## src/rtl/beamcon_loader_pkg.sv

```systemverilog
// beamcon_loader_pkg
//   Shared definitions for the beam-counter register loader:
//   - bus widths of the custom-register write port
//   - video mode encoding (PAL15k / NTSC15k / VGA31k / reserved)
//   - custom register addresses (address bits [8:1]) HTOTAL..BEAMCON0
//   - loader FSM state encoding
//   - one 8-entry (addr, data) table per supported mode; BEAMCON0 is
//     always the last entry so the new timing only takes effect once
//     every counter limit is already in place.
package beamcon_loader_pkg;

  localparam int ADDR_W = 8;
  localparam int DATA_W = 16;

  typedef enum logic [1:0] {
    MODE_PAL  = 2'b00,
    MODE_NTSC = 2'b01,
    MODE_VGA  = 2'b10,
    MODE_RSVD = 2'b11
  } mode_t;

  localparam logic [ADDR_W-1:0] REG_HTOTAL   = 8'hE0;
  localparam logic [ADDR_W-1:0] REG_HSSTOP   = 8'hE1;
  localparam logic [ADDR_W-1:0] REG_HBSTRT   = 8'hE2;
  localparam logic [ADDR_W-1:0] REG_HBSTOP   = 8'hE3;
  localparam logic [ADDR_W-1:0] REG_VTOTAL   = 8'hE4;
  localparam logic [ADDR_W-1:0] REG_VSSTOP   = 8'hE5;
  localparam logic [ADDR_W-1:0] REG_VBSTRT   = 8'hE6;
  localparam logic [ADDR_W-1:0] REG_BEAMCON0 = 8'hEE;

  typedef enum logic [1:0] {
    ST_IDLE     = 2'd0,
    ST_WAIT_EOF = 2'd1,
    ST_ISSUE    = 2'd2,
    ST_DONE     = 2'd3
  } state_t;

  typedef struct packed {
    logic [ADDR_W-1:0] addr;
    logic [DATA_W-1:0] data;
  } beam_entry_t;

  localparam beam_entry_t PAL_TABLE [0:7] = '{
    '{REG_HTOTAL,   16'h00E3},
    '{REG_HSSTOP,   16'h0013},
    '{REG_HBSTRT,   16'h0001},
    '{REG_HBSTOP,   16'h0021},
    '{REG_VTOTAL,   16'h0270},
    '{REG_VSSTOP,   16'h0005},
    '{REG_VBSTRT,   16'h0000},
    '{REG_BEAMCON0, 16'h0020}
  };

  localparam beam_entry_t NTSC_TABLE [0:7] = '{
    '{REG_HTOTAL,   16'h00E2},
    '{REG_HSSTOP,   16'h0013},
    '{REG_HBSTRT,   16'h0001},
    '{REG_HBSTOP,   16'h0021},
    '{REG_VTOTAL,   16'h020C},
    '{REG_VSSTOP,   16'h0005},
    '{REG_VBSTRT,   16'h0000},
    '{REG_BEAMCON0, 16'h0000}
  };

  localparam beam_entry_t VGA_TABLE [0:7] = '{
    '{REG_HTOTAL,   16'h0071},
    '{REG_HSSTOP,   16'h0008},
    '{REG_HBSTRT,   16'h0001},
    '{REG_HBSTOP,   16'h0011},
    '{REG_VTOTAL,   16'h020D},
    '{REG_VSSTOP,   16'h0002},
    '{REG_VBSTRT,   16'h0000},
    '{REG_BEAMCON0, 16'h1B88}
  };

endpackage

```

## src/rtl/beamcon_table.sv

```systemverilog
// beamcon_table
//   Purely combinational lookup of one loader entry.
//   Ports:
//     mode  in  2   latched video mode (reserved mode yields all-zero entry)
//     index in  3   entry number 0..7
//     addr  out 8   register address [8:1] of the entry
//     data  out 16  value to write
module beamcon_table
  import beamcon_loader_pkg::*;
(
  input  logic [1:0]        mode,
  input  logic [2:0]        index,
  output logic [ADDR_W-1:0] addr,
  output logic [DATA_W-1:0] data
);

  beam_entry_t entry;

  always_comb begin
    entry = '0;
    case (mode)
      MODE_PAL:  entry = PAL_TABLE[index];
      MODE_NTSC: entry = NTSC_TABLE[index];
      MODE_VGA:  entry = VGA_TABLE[index];
      default:   entry = '0;
    endcase
  end

  assign addr = entry.addr;
  assign data = entry.data;

endmodule

```

## src/rtl/beamcon_loader.sv

```systemverilog
// beamcon_loader
//   Loads the 8 beam-counter registers for a selected video mode through
//   the shared custom-register write port, interleaving with CPU writes.
//   The CPU always wins a clk7_en bus slot; the loader only uses slots the
//   CPU leaves free. All outputs are registered: a write granted on a
//   clk7_en cycle shows up on reg_wr/reg_address_out/data_out during the
//   following clk cycle, for exactly one cycle.
//
//   Optional feature (macro BEAMCON_LOADER_VBL_SYNC_EN):
//     defined   - after start the loader waits for eof before issuing, so
//                 the new timing lands at a frame boundary.
//     undefined - the loader issues straight after start; eof is ignored.
//
//   Ports:
//     clk             in   28 MHz bus clock
//     reset           in   synchronous, active-high
//     clk7_en         in   7 MHz bus slot qualifier
//     eof             in   end-of-frame pulse from the beam counter
//     start           in   one-cycle load request
//     mode            in   00 PAL15k, 01 NTSC15k, 10 VGA31k, 11 reserved
//     cpu_wr          in   CPU custom-register write request
//     cpu_addr        in   CPU register address [8:1]
//     cpu_data        in   CPU write data
//     reg_address_out out  shared register address [8:1] (0 when idle)
//     data_out        out  shared register write data (0 when idle)
//     reg_wr          out  write strobe
//     busy            out  load sequence in progress
//     done            out  one-cycle completion pulse
//     err             out  one-cycle pulse when start requests mode 11
module beamcon_loader
  import beamcon_loader_pkg::*;
(
  input  logic              clk,
  input  logic              reset,
  input  logic              clk7_en,
  input  logic              eof,
  input  logic              start,
  input  logic [1:0]        mode,
  input  logic              cpu_wr,
  input  logic [ADDR_W-1:0] cpu_addr,
  input  logic [DATA_W-1:0] cpu_data,
  output logic [ADDR_W-1:0] reg_address_out,
  output logic [DATA_W-1:0] data_out,
  output logic              reg_wr,
  output logic              busy,
  output logic              done,
  output logic              err
);

  state_t            state;
  logic [1:0]        mode_q;
  logic [2:0]        index;
  logic [ADDR_W-1:0] tbl_addr;
  logic [DATA_W-1:0] tbl_data;
  logic              slot_cpu;
  logic              slot_free;

  assign slot_cpu  = clk7_en & cpu_wr;
  assign slot_free = clk7_en & ~cpu_wr;

  beamcon_table u_table (
    .mode  (mode_q),
    .index (index),
    .addr  (tbl_addr),
    .data  (tbl_data)
  );

`ifndef BEAMCON_LOADER_VBL_SYNC_EN
  // Frame sync is compiled out, so the end-of-frame pulse has no consumer.
  logic unused_eof;
  assign unused_eof = eof;
`endif

  // Write port: CPU first, then a pending loader entry, else a quiet bus.
  always_ff @(posedge clk) begin
    if (reset) begin
      reg_wr          <= 1'b0;
      reg_address_out <= '0;
      data_out        <= '0;
    end else if (slot_cpu) begin
      reg_wr          <= 1'b1;
      reg_address_out <= cpu_addr;
      data_out        <= cpu_data;
    end else if (slot_free && (state == ST_ISSUE)) begin
      reg_wr          <= 1'b1;
      reg_address_out <= tbl_addr;
      data_out        <= tbl_data;
    end else begin
      reg_wr          <= 1'b0;
      reg_address_out <= '0;
      data_out        <= '0;
    end
  end

  // Sequencer: accepts a start only from IDLE, walks index 0..7 over the
  // free slots and never wraps; index 7 being written ends the sequence.
  always_ff @(posedge clk) begin
    if (reset) begin
      state  <= ST_IDLE;
      mode_q <= 2'b00;
      index  <= 3'd0;
      busy   <= 1'b0;
      done   <= 1'b0;
      err    <= 1'b0;
    end else begin
      done <= 1'b0;
      err  <= 1'b0;
      case (state)
        ST_IDLE: begin
          if (start) begin
            if (mode == MODE_RSVD) begin
              err <= 1'b1;
            end else begin
              mode_q <= mode;
              index  <= 3'd0;
              busy   <= 1'b1;
`ifdef BEAMCON_LOADER_VBL_SYNC_EN
              state  <= ST_WAIT_EOF;
`else
              state  <= ST_ISSUE;
`endif
            end
          end
        end
        ST_WAIT_EOF: begin
`ifdef BEAMCON_LOADER_VBL_SYNC_EN
          // Only an eof seen after the start cycle gets here, so a
          // coincident start/eof pair does not trigger the load.
          if (eof) begin
            state <= ST_ISSUE;
          end
`else
          state <= ST_IDLE;
          busy  <= 1'b0;
`endif
        end
        ST_ISSUE: begin
          if (slot_free) begin
            if (index == 3'd7) begin
              state <= ST_DONE;
            end else begin
              index <= index + 3'd1;
            end
          end
        end
        ST_DONE: begin
          done  <= 1'b1;
          busy  <= 1'b0;
          state <= ST_IDLE;
        end
        default: begin
          state <= ST_IDLE;
          busy  <= 1'b0;
        end
      endcase
    end
  end

endmodule

```

## config.mk

```make
export PLATFORM = ihp-sg13g2
export DESIGN_NAME = beamcon_loader
export DESIGN_NICKNAME = d
export VERILOG_FILES = /design/src/rtl/beamcon_loader_pkg.sv /design/src/rtl/beamcon_table.sv /design/src/rtl/beamcon_loader.sv
export SDC_FILE = /design/constraint.sdc
export NUM_CORES = 1
export LEC_CHECK = 0
export CORE_UTILIZATION = 35
export DETAILED_ROUTE_END_ITERATION = 16
export DONT_BUFFER_PORTS = 1
export GPL_TIMING_DRIVEN = 0
export PLACE_DENSITY = 0.58
export SYNTH_ARGS = -nofsm -noshare
export SYNTH_HDL_FRONTEND = slang
export SYNTH_SLANG_ARGS = --single-unit
export TNS_END_PERCENT = 5
```

## constraint.sdc

```tcl
create_clock -name clk -period 1 [get_ports clk]
set_input_delay 0.2 -clock clk [delete_from_list [all_inputs] [get_ports clk]]
set_output_delay 0.2 -clock clk [all_outputs]
set_load 0.005 [all_outputs]
```

# After elaboration in Yosys (flattened, before gate mapping)
# Memories as Yosys holds them, arrays and structs flattened.
# Cells that the tools add are included.
classes:
  add_sub_neg: 1
  magnitude_cmp: 1
  eq_ne: 12
  mux: 28
  bitwise_logic: 7
  reduce_logical: 11
ops:
  columns: ["cell", "n"]
  rows:
  - ["24-bit two-way mux", 6]
  - ["24-bit case mux with 3 select lines", 1]
  - ["16-bit two-way mux", 2]
  - ["8-bit two-way mux", 2]
  - ["3-bit two-way mux", 4]
  - ["2-bit equality test, second input constant", 4]
  - ["2-bit two-way mux", 4]
  - ["2-bit != test, second input constant", 4]
  - ["1-bit two-way mux", 6]
  - ["2-bit case mux with 3 select lines", 1]
  - ["3-bit case mux with 2 select lines", 1]
  - ["3-bit AND reduction", 2]
  - ["5-bit AND reduction", 1]
  - ["2-bit by 1-bit equality test with 1-bit output, second input constant", 2]
  - ["4-bit greater-or-equal comparator, second input constant", 1]
  - ["2-bit logical NOT", 2]
  - ["1-bit inverter", 4]
  - ["3-bit inverter with 4-bit output", 1]
  - ["4-bit AND reduction", 1]
  - ["2-bit nonzero test", 2]
  - ["3-bit by 1-bit adder with 3-bit output, second input constant", 1]
  - ["3-bit equality test, second input constant", 1]
  - ["3-bit OR reduction", 1]
  - ["1-bit bitwise AND", 2]
  - ["other kinds (4)", 4]
totals:
  ff_bits: 35
  rom_bits: 576
  out_inout_bits: 28
  memories: 3
memory_table:
  columns: ["name", "depth", "word_bits", "rd", "rd_clocked_by_memory_dff", "write_ports", "line_no", "text"]
  rows:
  - ["(name not given)", 8, 24, 1, 0, 0, "beamcon_table.sv:22", "MODE_PAL: entry = PAL_TABLE[index];"]
  - ["(name not given)", 8, 24, 1, 0, 0, "beamcon_table.sv:24", "MODE_VGA: entry = VGA_TABLE[index];"]
  - ["(name not given)", 8, 24, 1, 0, 0, "beamcon_table.sv:23", "MODE_NTSC: entry = NTSC_TABLE[index];"]

# Depth between registers and ports, before layout
# Gate-level depths: netlist of run 1.
logic_depth:
  word_depth: 7
  ltp_mapped: 5
  ltp_nobuf: 4

# By module
# A second synthesis of run 1 with hierarchy kept.
unflattened:
  hier_cells: 194
  area_unflattened_um2: 3310.3
modules_own_cells:
  columns: ["mod", "n_inst", "cells_each", "area_each_um2", "seq_area_each_um2"]
  rows:
  - ["beamcon_loader", 1, 133, 2675.3, 1714.6]
  - ["beamcon_table", 1, 61, 635.0, 0.0]

# Worst setup path after synthesis of run 1
# OpenSTA, ideal clock, no wires.
synth_path:
  path_kind: "register to register"
  startpoint: "register state[1]"
  endpoint: "register data_out[11]"
  setup_ps: 117
  t_arrival_ps: 734
  t_required_ps: 883
  setup_slack_ps: 149
  path_stages_with_launch: 6
  n_path_buf: 1
  period_less_slack_ps: 851
  cell_sequence: "dfrbpq_1 -> nor2b_2 -> nand3_1 -> buf_4 -> nor3_2 -> a21o_1"
synth_via:
  elab_chain_len: 4
synth_rtl:
  columns: ["element", "line_no", "text"]
  rows:
  - ["from (decl)", "beamcon_loader.sv:50", "state_t state;"]
  - ["from (signal assigned)", "beamcon_loader.sv:99", "state <= ST_IDLE;"]
  - ["from (signal assigned)", "beamcon_loader.sv:120", "state <= ST_ISSUE;"]
  - ["from (signal assigned)", "beamcon_loader.sv:133", "state <= ST_IDLE;"]
  - ["2-bit equality test", "beamcon_loader.sv:84", "end else if (slot_free && (state == ST_ISSUE)) begin"]
  - ["1-bit logical AND", "beamcon_loader.sv:84", null]
  - ["16-bit two-way mux", "beamcon_loader.sv:84", null]
  - ["16-bit two-way mux", "beamcon_loader.sv:80", "end else if (slot_cpu) begin"]
  - ["to (signal assigned)", "beamcon_loader.sv:83", "data_out <= cpu_data;"]
  - ["to (signal assigned)", "beamcon_loader.sv:87", "data_out <= tbl_data;"]
  - ["to (decl)", "beamcon_loader.sv:43", "output logic [DATA_W-1:0] data_out,"]
# Every way passes these cells.
# A chain may end at the register's enable or synchronous reset.

# Final worst setup path of run 1
# Same ends and word-level chain as after synthesis.

==> results by group, run 1 <==
Run status
  • Status: completed

Finish
  • Commonest non-fill, non-tap cell in the layout: tiehi
  • Diodes inserted: 0
  • Post-layout util: 0.447
  • Share of layout cells above drive strength 1: 0.177
  • Nets@finish: 255
  • Most frequent cells in the layout: tiehi (35), dfrbpq_1 (32), o21ai_1 (18)
  • Layout area overhead: 20.6%

Worst setup path
  • Flop-to-flop setup slack: 30 ps
  • CP peak stage delay: 200 ps
  • CP Data Required Time: 1110 ps
  • Worst setup EP type: register
  • Worst reg-to-reg path cell count: 6
  • Startpoint Class: register
  • R2r startpoint: state[1]
  • CP Class: register to register
  • Worst EP arrival: 1080 ps
  • Reg2reg end: data_out[11]
  • Critical path peak fanout: 8
  • Worst-path cell chain: nor2b_2 -> nand3_1 -> buf_4 -> buf_8 -> nor3_2 -> a21o_1
  • CP max-delay cell: dfrbpq_2

Hold path
  • Hold Crit Start: cpu_data[13]
  • Hold path endpoint: data_out[13]
  • Worst min path class: input pin to register
  • Hold Path Depth: 1

Routing
  • Vias after detailed routing: 1198
  • Post-route ant nets: 0
  • WL/cell: 25.0 µm
  • Initial DRC Count: 53
  • Drt drc: 0
  • TritonRoute pass-1 iters: 4
  • Routed WL: 5640 µm
  • Routed vias/inst: 5.30

CTS
  • Clock Sinks: 35
  • Htree depth: 3
  • Hold buffer count at CTS: 0
  • Root buf cell: buf_4
  • Later-pin clock latency in the skew report: 220 ps
  • Clock slew at reported path FFs: 40 ps
  • Num CTS Buffers: 9
  • Maximum root-to-sink buffer count: 2
  • CTS tree: built

Timing
  • Actual slew at the worst max-slew pin: 157 ps
  • Final Hold Fails: 0
  • Max Slew Vio Count: 0
  • Relative slew slack: 0.937
  • Min setup slack post-route: 29.5 ps
  • Post-route minimum period: 970 ps
  • Skew final: 1.78 ps
  • Max-fanout violation count: 0
  • Fin crit share: 0.970
  • RSZ-0062 raised after global routing: true
  • Final setup fails: 0
  • Achievable clock frequency: 1030 MHz

Place
  • Routability cong.: 0.481
  • Post-place setup slack: -169 ps
  • Estimated wirelength of the detail-placed design: 4400 µm
  • Port buffer count: 0

Pwr
  • Leak: 0.288 µW
  • Power per cell area: 783 nW/µm²
  • Max IR drop VDD: 8380 µV
  • Design Power: 2760 µW

Synthesis
  • Sequential area share after synthesis: 0.587
  • FF+latch count, synth: 35
  • Syn Area/Cell: 18.0 µm²
  • XOR/XNOR Fraction of Synth Area: 0.00994
  • Compound-gate portion of the synthesized area: 0.141
  • Synth unique cells: 30
  • Top post-synthesis cells by area: dfrbpq_1 (59%), o21ai_1 (5.6%), a21o_1 (3.9%)
  • Post-Syn Instances: 162
  • Post-synthesis mux area share: 0.00621
  • Synth area leader: dfrbpq_1
  • Syn. warnings: 1
  • Mapped Area: 2920 µm²
  • Simple-gate area share of the yosys netlist: 0.204
  • Top cell type's share of synthesized area: 0.587
  • Largest family of logic cells by synthesized area: simple AND/OR/NAND/NOR gates

GRT
  • Final global-route overflow total: 0
  • Initial antenna violation count: 0
  • First-pass GRT wire length: 8310 µm
  • Largest net degree at the start of global routing: 9
  • Total track usage: 0.0511
  • Vias in the first global route: 1253

Floorplan
  • IO Pins: 60
  • Die width: 126 µm
  • Tap cells: 0
  • Die height: 126 µm
  • DIE AREA: 16000 µm²
  • Initial Util: 0.370
  • Core region area: 7890 µm²
  • Rows: 23

Flow run
  • Max Cap Viol: 0
[routing by layer]
layer | routed length (µm) | GRT usage
Metal2 | 3220 | 0.137
Metal4 | 39 | 0
Metal3 | 2390 | 0.0748
Metal5 | 0 | 0
[Yosys cell counts (all sizes together)]
cell and n:
a21o 9, a21oi 8, a221oi 2, a22oi 3, and2 8, and3 2
buf 10, dfrbpq 35, inv 6, mux2 1, nand2 15, nand2b 5
nand3 4, nand4 1, nor2 11, nor2b 6, nor3 10, nor4 2
o21ai 18, or2 2, or3 1, tiehi 1, xnor2 1, xor2 1
[report_power, final]
group          switching (µW)  internal [µW]  total [µW]
clock network             325            344         670
registers                15.0           1950        1960
logic                    74.3           53.7         128
[cell families after synthesis]
logic type | Yosys count
simple gates | 67
xor+xnor | 2
mux | 1
other cells | 1
buf+inv | 16
flops | 35
compound gates | 40
[final cells by class]
type	instances	area, µm²
clock inverters	5	27.2
inverters	6	34.5
repair buffers	16	154
fillers	474	4370
plain buffers	10	111
tie cells	35	254
flip-flops and latches	35	1720
clock buffers	9	131
multi-input cells	110	1090
[flip-flops by register name, summed over array words and instances, names as in the netlist]
signal           cells
data_out            16
reg_address_out      8
index                3
mode_q               2
state                2
busy                 1
done                 1
err                  1
reg_wr               1
[stage by stage]
step	std cells	instance area [µm²]	TNS [ps]	hold WS, ps
global placement	196	3170	0	287
global route	226	3520	-3.73	20.0
detailed placement	205	3230	-1210	288
CTS	222	3450	0	42.9
floorplan	196	3170	0	272
finish	226	3520	0	56.8
[how the worst max path moves through the flow]
stage	cells past startpoint	end	from	slack (ps)
final	6	data_out[11]	state[1]	30
after global routing	6	data_out[11]	state[1]	-2
after CTS	6	data_out[11]	state[1]	8
after detailed placement	6	reg_address_out[6]	state[1]	-170
after global placement	5	reg_address_out[5]	state[1]	20
after floorplan	5	data_out[11]	state[1]	150
[what timing repair did]
| item | in CTS | in global routing |
|---|---|---|
| pin swaps | 4 | 5 |
| hold endpoints to repair | 0 | 0 |
| gates resized for setup | 10 | 10 |
| setup buffers | 3 | 4 |
| setup endpoints to repair | 13 | 12 |
[worst max-delay path: cells and delay by family (launching register included)]
family	cells	cell delay, ps
AND/OR/NAND/NOR	3	340
buffers and inverters	2	200
AO/OA/AOI/OAI	1	110
flip-flops	1	200
No activity file was read; power rests on OpenSTA's default activity.
==> run 2, diff against run 1 <==
--- a/config.mk
+++ b/config.mk
@@ -5,11 +5,11 @@
 export SDC_FILE = /design/constraint.sdc
 export NUM_CORES = 1
 export LEC_CHECK = 0
+export BUFFER_PORTS_ARGS = -buffer_cell sg13g2_buf_2
 export CORE_UTILIZATION = 35
 export DETAILED_ROUTE_END_ITERATION = 16
-export DONT_BUFFER_PORTS = 1
 export GPL_TIMING_DRIVEN = 0
-export PLACE_DENSITY = 0.58
+export PLACE_DENSITY = 0.66
 export SYNTH_ARGS = -nofsm -noshare
 export SYNTH_HDL_FRONTEND = slang
 export SYNTH_SLANG_ARGS = --single-unit
==> run 2 against run 1 <==
Die area unchanged. Highest routed layer is now Metal5. Clock power increased by 2%. Critical path depth unchanged. Register-to-register slack about the same.
==> results by group, run 2 (synthesized netlist as in run 1, its figures left out) <==
Run status
  • Status: completed (unchanged)

CTS
  • Htree depth: 3 (unchanged)
  • Clock Sinks: 35 (unchanged)
  • Maximum root-to-sink buffer count: 2 (unchanged)
  • Num CTS Buffers: 9 (unchanged)
  • CTS tree: built (unchanged)
  • Root buf cell: buf_4 (unchanged)
  • Clock slew at reported path FFs: 40 ps (about the same)
  • Later-pin clock latency in the skew report: 220 ps (about the same)

Pwr
  • Clk pwr share: 0.240 (was 0.243)
  • Power per cell area: 695 nW/µm² (was 783 nW/µm²)
  • Net Sw Frac: 0.157 (was 0.150)
  • Leak: 0.257 µW (was 0.288 µW)
  • Pint: 2390 µW (was 2340 µW)
  • Max IR drop VDD: 4160 µV (was 8380 µV)
  • Seq pwr share: 0.688 (was 0.711)
  • Combinational power share: 0.072 (was 0.046)
  • Switching power: 446 µW (was 415 µW)
  • Design Power: 2840 µW (was 2760 µW)

Worst setup path
  • Critical path peak fanout: 8 (unchanged)
  • Flop-to-flop setup slack: 30 ps (about the same)
  • Worst Setup SP: index[1] (was state[1])
  • R2r startpoint: index[1] (was state[1])
  • CP Class: register to register (unchanged)
  • Worst EP arrival: 1060 ps (was 1080 ps)
  • CP Data Required Time: 1090 ps (was 1110 ps)
  • Startpoint Class: register (unchanged)
  • Worst setup EP type: register (unchanged)
  • Worst reg-to-reg path cell count: 6 (unchanged)
  • Reg2reg end: data_out[4] (was data_out[11])

Place
  • Post-place instance area: 3760 µm² (was 3230 µm²)
  • Port buffer count: 58 (was 0)
  • Placed Cells incl. Taps: 263 (was 205)
  • Routability cong.: 0.458 (was 0.481)
  • Estimated wirelength of the detail-placed design: 4720 µm (was 4400 µm)

Timing
  • Skew final: 6.15 ps (was 1.78 ps)
  • Actual slew at the worst max-slew pin: 168 ps (was 157 ps)
  • Max-fanout violation count: 0 (unchanged)
  • Final Hold Fails: 0 (unchanged)
  • Achievable clock frequency: 1030 MHz (about the same)
  • Final setup fails: 0 (unchanged)
  • RSZ-0062 raised after global routing: true (unchanged)
  • Post-route minimum period: 975 ps (was 970 ps)
  • Fin crit share: 0.975 (was 0.970)
  • Relative slew slack: 0.933 (was 0.937)
  • Max Slew Vio Count: 0 (unchanged)
  • Setup TNS: 0 ps (unchanged)

Hold path
  • Hold Path Depth: 2 (was 1)
  • Hold Crit Start: cpu_data[15] (was cpu_data[13])
  • Hold path endpoint: data_out[15] (was data_out[13])
  • Worst min path class: input pin to register (unchanged)

Routing
  • Wire length on Metal2: 3400 µm (was 3220 µm)
  • Metal4 Routed Length: 200 µm (was 39 µm)
  • TritonRoute pass-1 iters: 4 (unchanged)
  • DR WL Metal3: 2430 µm (was 2390 µm)
  • Vias after detailed routing: 1424 (was 1198)
  • Initial DRC Count: 47 (was 53)
  • Post-route ant nets: 0 (unchanged)
  • Routed WL: 6050 µm (was 5640 µm)
  • WL/cell: 21.0 µm (was 25.0 µm)
  • Routed vias/inst: 4.94 (was 5.30)
  • Drt drc: 0 (unchanged)

Floorplan
  • Initial Util: 0.370 (unchanged)
  • Core region area: 7890 µm² (unchanged)
  • Die width: 126 µm (unchanged)
  • Tap cells: 0 (unchanged)
  • Rows: 23 (unchanged)
  • Die height: 126 µm (unchanged)
  • IO Pins: 60 (unchanged)
  • DIE AREA: 16000 µm² (unchanged)

Finish
  • Number of flip-flops in the largest register: 16 (unchanged)
  • Commonest non-fill, non-tap cell in the layout: buf_2 (was tiehi)
  • Final Instance Count excl. Fillers: 288 (was 226)
  • Most frequent cells in the layout: buf_2 (68), tiehi (35), dfrbpq_1 (31) (was tiehi (35), dfrbpq_1 (32), o21ai_1 (18))
  • Nets@finish: 317 (was 255)
  • Biggest register: data_out (unchanged)
  • Diodes inserted: 0 (unchanged)
  • Biggest regs: data_out (16), reg_address_out (8), index (3) (unchanged)
  • Design Area, Final: 4090 µm² (was 3520 µm²)
  • Layout area overhead: 39.9% (was 20.6%)
  • Share of layout cells above drive strength 1: 0.351 (was 0.177)
  • Filler cell count: 478 (was 474)

GRT
  • Largest net degree at the start of global routing: 9 (unchanged)
  • Final global-route overflow total: 0 (unchanged)
  • Initial antenna violation count: 0 (unchanged)
  • Total track usage: 0.0541 (was 0.0511)
  • First-pass GRT wire length: 9310 µm (was 8310 µm)
  • Vias in the first global route: 1445 (was 1253)

Flow run
  • Max Cap Viol: 0 (unchanged)
run 2: routing by layer:
layer / track usage / vias to the layer above / part of all wire
Metal1: - / 795 / -
Metal5: 0 / - / 0.0030
Metal2: 0.143 / 591 / 0.56
Metal4: 0 / 4 / 0.033
Metal3: 0.0809 / 34 / 0.40
run 2: metrics by stage:
step / util / setup WS, ps / hold WS (ps)
floorplan: - / 149 / 272
global placement: 0.468 / 5.15 / 280
detailed placement: 0.477 / -181 / 284
CTS: 0.505 / -15.1 / 118
global route: 0.518 / -71.2 / 108
finish: 0.518 / 25.3 / 129
run 2: worst max-delay path, cell delays in order (launching register included):
cell	delay (ps)
dfrbpq_1	170
buf_4	70
buf_2	120
nand2b_2	150
nor4_1	140
a221oi_1	80
o21ai_1	100
run 2: cell type report:
class                           count  area [µm²]  area share
Sequential cell                    35        1720       0.421
Multi-Input combinational cell    110        1090       0.267
Timing Repair Buffer               78         719       0.176
Tie cell                           35         254      0.0621
Clock buffer                        9         131      0.0320
Buffer                             10         111      0.0271
Inverter                            6        34.5     0.00843
Clock inverter                      5        27.2     0.00666
run 2: worst max path at each step:
stage | endpoint | slack (ps) | cells past startpoint
2_1_floorplan | data_out[11] | 150 | 5
3_3_place_gp | data_out[8] | 5 | 6
3_5_place_dp | reg_address_out[7] | -180 | 7
4_1_cts | data_out[8] | -20 | 6
5_1_grt | data_out[4] | -70 | 6
6_report | data_out[4] | 30 | 6
run 2: what timing repair did:
action	CTS	global route
gates cloned	0	0
pin swaps	4	6
setup endpoints to repair	13	18
setup buffers	3	8
hold buffers	0	0
resized for setup	11	13
run 2: power by group through the flow:
| stage | clock network [µW] | registers [µW] | logic [µW] |
|---|---|---|---|
| final | 682 | 1960 | 203 |
| after global routing | 767 | 1960 | 227 |
| after CTS | 704 | 1960 | 190 |
| after detailed placement | 0 | 1980 | 186 |
| after global placement | 0 | 1980 | 177 |
| after floorplan | 0 | 1980 | 92.9 |
==> run 3, diff against run 2 <==
--- a/config.mk
+++ b/config.mk
@@ -10,6 +10,7 @@
 export DETAILED_ROUTE_END_ITERATION = 16
 export GPL_TIMING_DRIVEN = 0
 export PLACE_DENSITY = 0.66
+export REMOVE_ABC_BUFFERS = 1
 export SYNTH_ARGS = -nofsm -noshare
 export SYNTH_HDL_FRONTEND = slang
 export SYNTH_SLANG_ARGS = --single-unit
==> run 3 against run 2 <==
Global-route usage fell by 0.15 points. Clock power is essentially flat. Non-clock buffer count down 10. Largest cell class unchanged. Highest routed layer is now Metal4. Largest power group unchanged. Clock-buffer cell count is the same. Register-to-register slack got worse by 20 ps.
==> results by group, run 3 (synthesized netlist as in run 1, its figures left out) <==
Run status
  • Status: completed (unchanged)

Timing
  • Relative slew slack: 0.938 (was 0.933)
  • Post-route minimum period: 991 ps (was 975 ps)
  • RSZ-0062 raised after global routing: true (unchanged)
  • Max-fanout violation count: 0 (unchanged)
  • Fin crit share: 0.991 (was 0.975)
  • Min setup slack post-route: 8.89 ps (was 25.3 ps)
  • Skew final: 4.79 ps (was 6.15 ps)
  • Final Hold Fails: 0 (unchanged)
  • Actual slew at the worst max-slew pin: 156 ps (was 168 ps)
  • Achievable clock frequency: 1010 MHz (was 1030 MHz)
  • Max Slew Vio Count: 0 (unchanged)
  • Final setup fails: 0 (unchanged)

Place
  • Port buffer count: 58 (unchanged)
  • Routability cong.: 0.471 (was 0.458)
  • Post-place instance area: 3690 µm² (was 3760 µm²)
  • Estimated wirelength of the detail-placed design: 4460 µm (was 4720 µm)
  • Post-place setup slack: -396 ps (was -181 ps)

Worst setup path
  • Startpoint Class: register (unchanged)
  • CP Buf/Inv Count: 2 (unchanged)
  • CP endpoint: reg_address_out[1] (was data_out[4])
  • Worst-path cell chain: nor2b_2 -> nand3_1 -> buf_2 -> buf_8 -> nand2b_2 -> o21ai_1 (was buf_4 -> buf_2 -> nand2b_2 -> nor4_1 -> a221oi_1 -> o21ai_1)
  • Worst setup EP type: register (unchanged)
  • Worst reg-to-reg path cell count: 6 (unchanged)
  • CP Data Required Time: 1090 ps (about the same)
  • CP peak stage delay: 200 ps (was 170 ps)
  • Critical path peak fanout: 8 (unchanged)
  • Critical path depth: 6 (unchanged)
  • Reg2reg end: reg_address_out[1] (was data_out[4])
  • CP max-delay cell: dfrbpq_2 (was dfrbpq_1)
  • CP Class: register to register (unchanged)
  • CP top delay family: simple AND/OR/NAND/NOR gates (unchanged)
  • R2r startpoint: state[1] (was index[1])
  • Worst Setup SP: state[1] (was index[1])
  • Worst EP arrival: 1080 ps (was 1060 ps)
  • Flop-to-flop setup slack: 9 ps (was 30 ps)

Finish
  • Diodes inserted: 0 (unchanged)
  • Nets@finish: 307 (was 317)
  • Commonest non-fill, non-tap cell in the layout: buf_2 (unchanged)
  • Biggest regs: data_out (16), reg_address_out (8), index (3) (unchanged)
  • Design Area, Final: 3960 µm² (was 4090 µm²)
  • Biggest register: data_out (unchanged)
  • Most frequent cells in the layout: buf_2 (64), tiehi (35), dfrbpq_1 (32) (was buf_2 (68), tiehi (35), dfrbpq_1 (31))
  • Layout area overhead: 35.5% (was 39.9%)
  • Share of layout cells above drive strength 1: 0.317 (was 0.351)
  • Number of flip-flops in the largest register: 16 (unchanged)

Pwr
  • Pint: 2390 µW (about the same)
  • Power per cell area: 714 nW/µm² (was 695 nW/µm²)
  • Combinational power share: 0.068 (was 0.072)
  • Switching power: 438 µW (was 446 µW)
  • Max IR drop VDD: 8210 µV (was 4160 µV)
  • Design Power: 2820 µW (was 2840 µW)
  • Net Sw Frac: 0.155 (was 0.157)
  • Leak: 0.262 µW (was 0.257 µW)
  • Seq pwr share: 0.692 (was 0.688)
  • Clk pwr share: 0.240 (about the same)

CTS
  • Clock Sinks: 35 (unchanged)
  • CTS tree: built (unchanged)
  • Later-pin clock latency in the skew report: 230 ps (was 220 ps)
  • Root buf cell: buf_4 (unchanged)
  • Clock slew at reported path FFs: 40 ps (about the same)
  • Maximum root-to-sink buffer count: 2 (unchanged)
  • Htree depth: 3 (unchanged)
  • Num CTS Buffers: 9 (unchanged)

Routing
  • Drt drc: 0 (unchanged)
  • WL/cell: 21.0 µm (about the same)
  • Routed vias/inst: 4.93 (was 4.94)
  • Post-route ant nets: 0 (unchanged)
  • TritonRoute pass-1 iters: 4 (unchanged)
  • Vias after detailed routing: 1370 (was 1424)
  • Routed WL: 5840 µm (was 6050 µm)
  • Initial DRC Count: 54 (was 47)

GRT
  • Vias in the first global route: 1389 (was 1445)
  • Total track usage: 0.0526 (was 0.0541)
  • Final global-route overflow total: 0 (unchanged)
  • Largest net degree at the start of global routing: 9 (unchanged)
  • First-pass GRT wire length: 8760 µm (was 9310 µm)
  • Initial antenna violation count: 0 (unchanged)

Hold path
  • Worst min path class: input pin to register (unchanged)

Floorplan
  • Die width: 126 µm (unchanged)
  • Core region area: 7890 µm² (unchanged)
  • Rows: 23 (unchanged)
  • Tap cells: 0 (unchanged)
  • Initial Util: 0.370 (unchanged)
  • Die height: 126 µm (unchanged)
  • IO Pins: 60 (unchanged)
  • DIE AREA: 16000 µm² (unchanged)

Flow run
  • Max Cap Viol: 0 (unchanged)
run 3: changes by cell type in the layout (fill, tap and decap cells not counted), moves of 2 or more:
cell     delta
nor3_1      +2
nor3_2      -2
buf_1       -3
buf_2       -4
nand2_2     -2
buf_4       -3
nand2_1     +2
run 3: per-stage QoR:
stage / TNS, ps / utilization / cells / hold slack (ps)
after floorplan: -273 / - / 186 / 253
after global placement: -4890 / 0.454 / 244 / 277
after detailed placement: -6250 / 0.468 / 259 / 280
after CTS: -26.8 / 0.496 / 276 / 109
after global routing: -180 / 0.502 / 278 / 92.4
final: 0 / 0.502 / 278 / 121
run 3: layout make-up:
class,count,area [µm²]
Fill cell,480,3930
Inverter,6,34.5
Timing Repair Buffer,78,728
Clock buffer,9,131
Multi-Input combinational cell,110,1060
Tie cell,35,254
Clock inverter,5,27.2
Sequential cell,35,1720
run 3: worst min path at each step:
stage                startpoint                  to  slack, ps  cells past startpoint
finish              cpu_addr[4]  reg_address_out[4]        120                      2
global route        cpu_addr[4]  reg_address_out[4]         90                      2
CTS                 cpu_addr[4]  reg_address_out[4]        110                      2
detailed placement         busy                busy        280                      2
global placement           busy                busy        280                      2
floorplan                 reset         data_out[1]        250                      1
run 3: what timing repair did:
action | CTS | global route
resized for setup | 11 | 12
setup buffers | 4 | 2
hold buffers | 0 | 0
endpoints found under the setup margin | 23 | 23
pin swaps | 4 | 3
run 3: layer usage:
metal	global-route usage	wire [µm]
Metal2	0.141	3350
Metal3	0.0768	2400
Metal4	0	95
Metal5	0	0
run 3: power groups by stage:
stage	combinational, µW	clock [µW]	sequential (µW)
6_report	192	679	1950
5_1_grt	214	770	1950
3_3_place_gp	160	0	1980
4_1_cts	185	709	1950
3_5_place_dp	180	0	1970
2_1_floorplan	76.5	0	1980
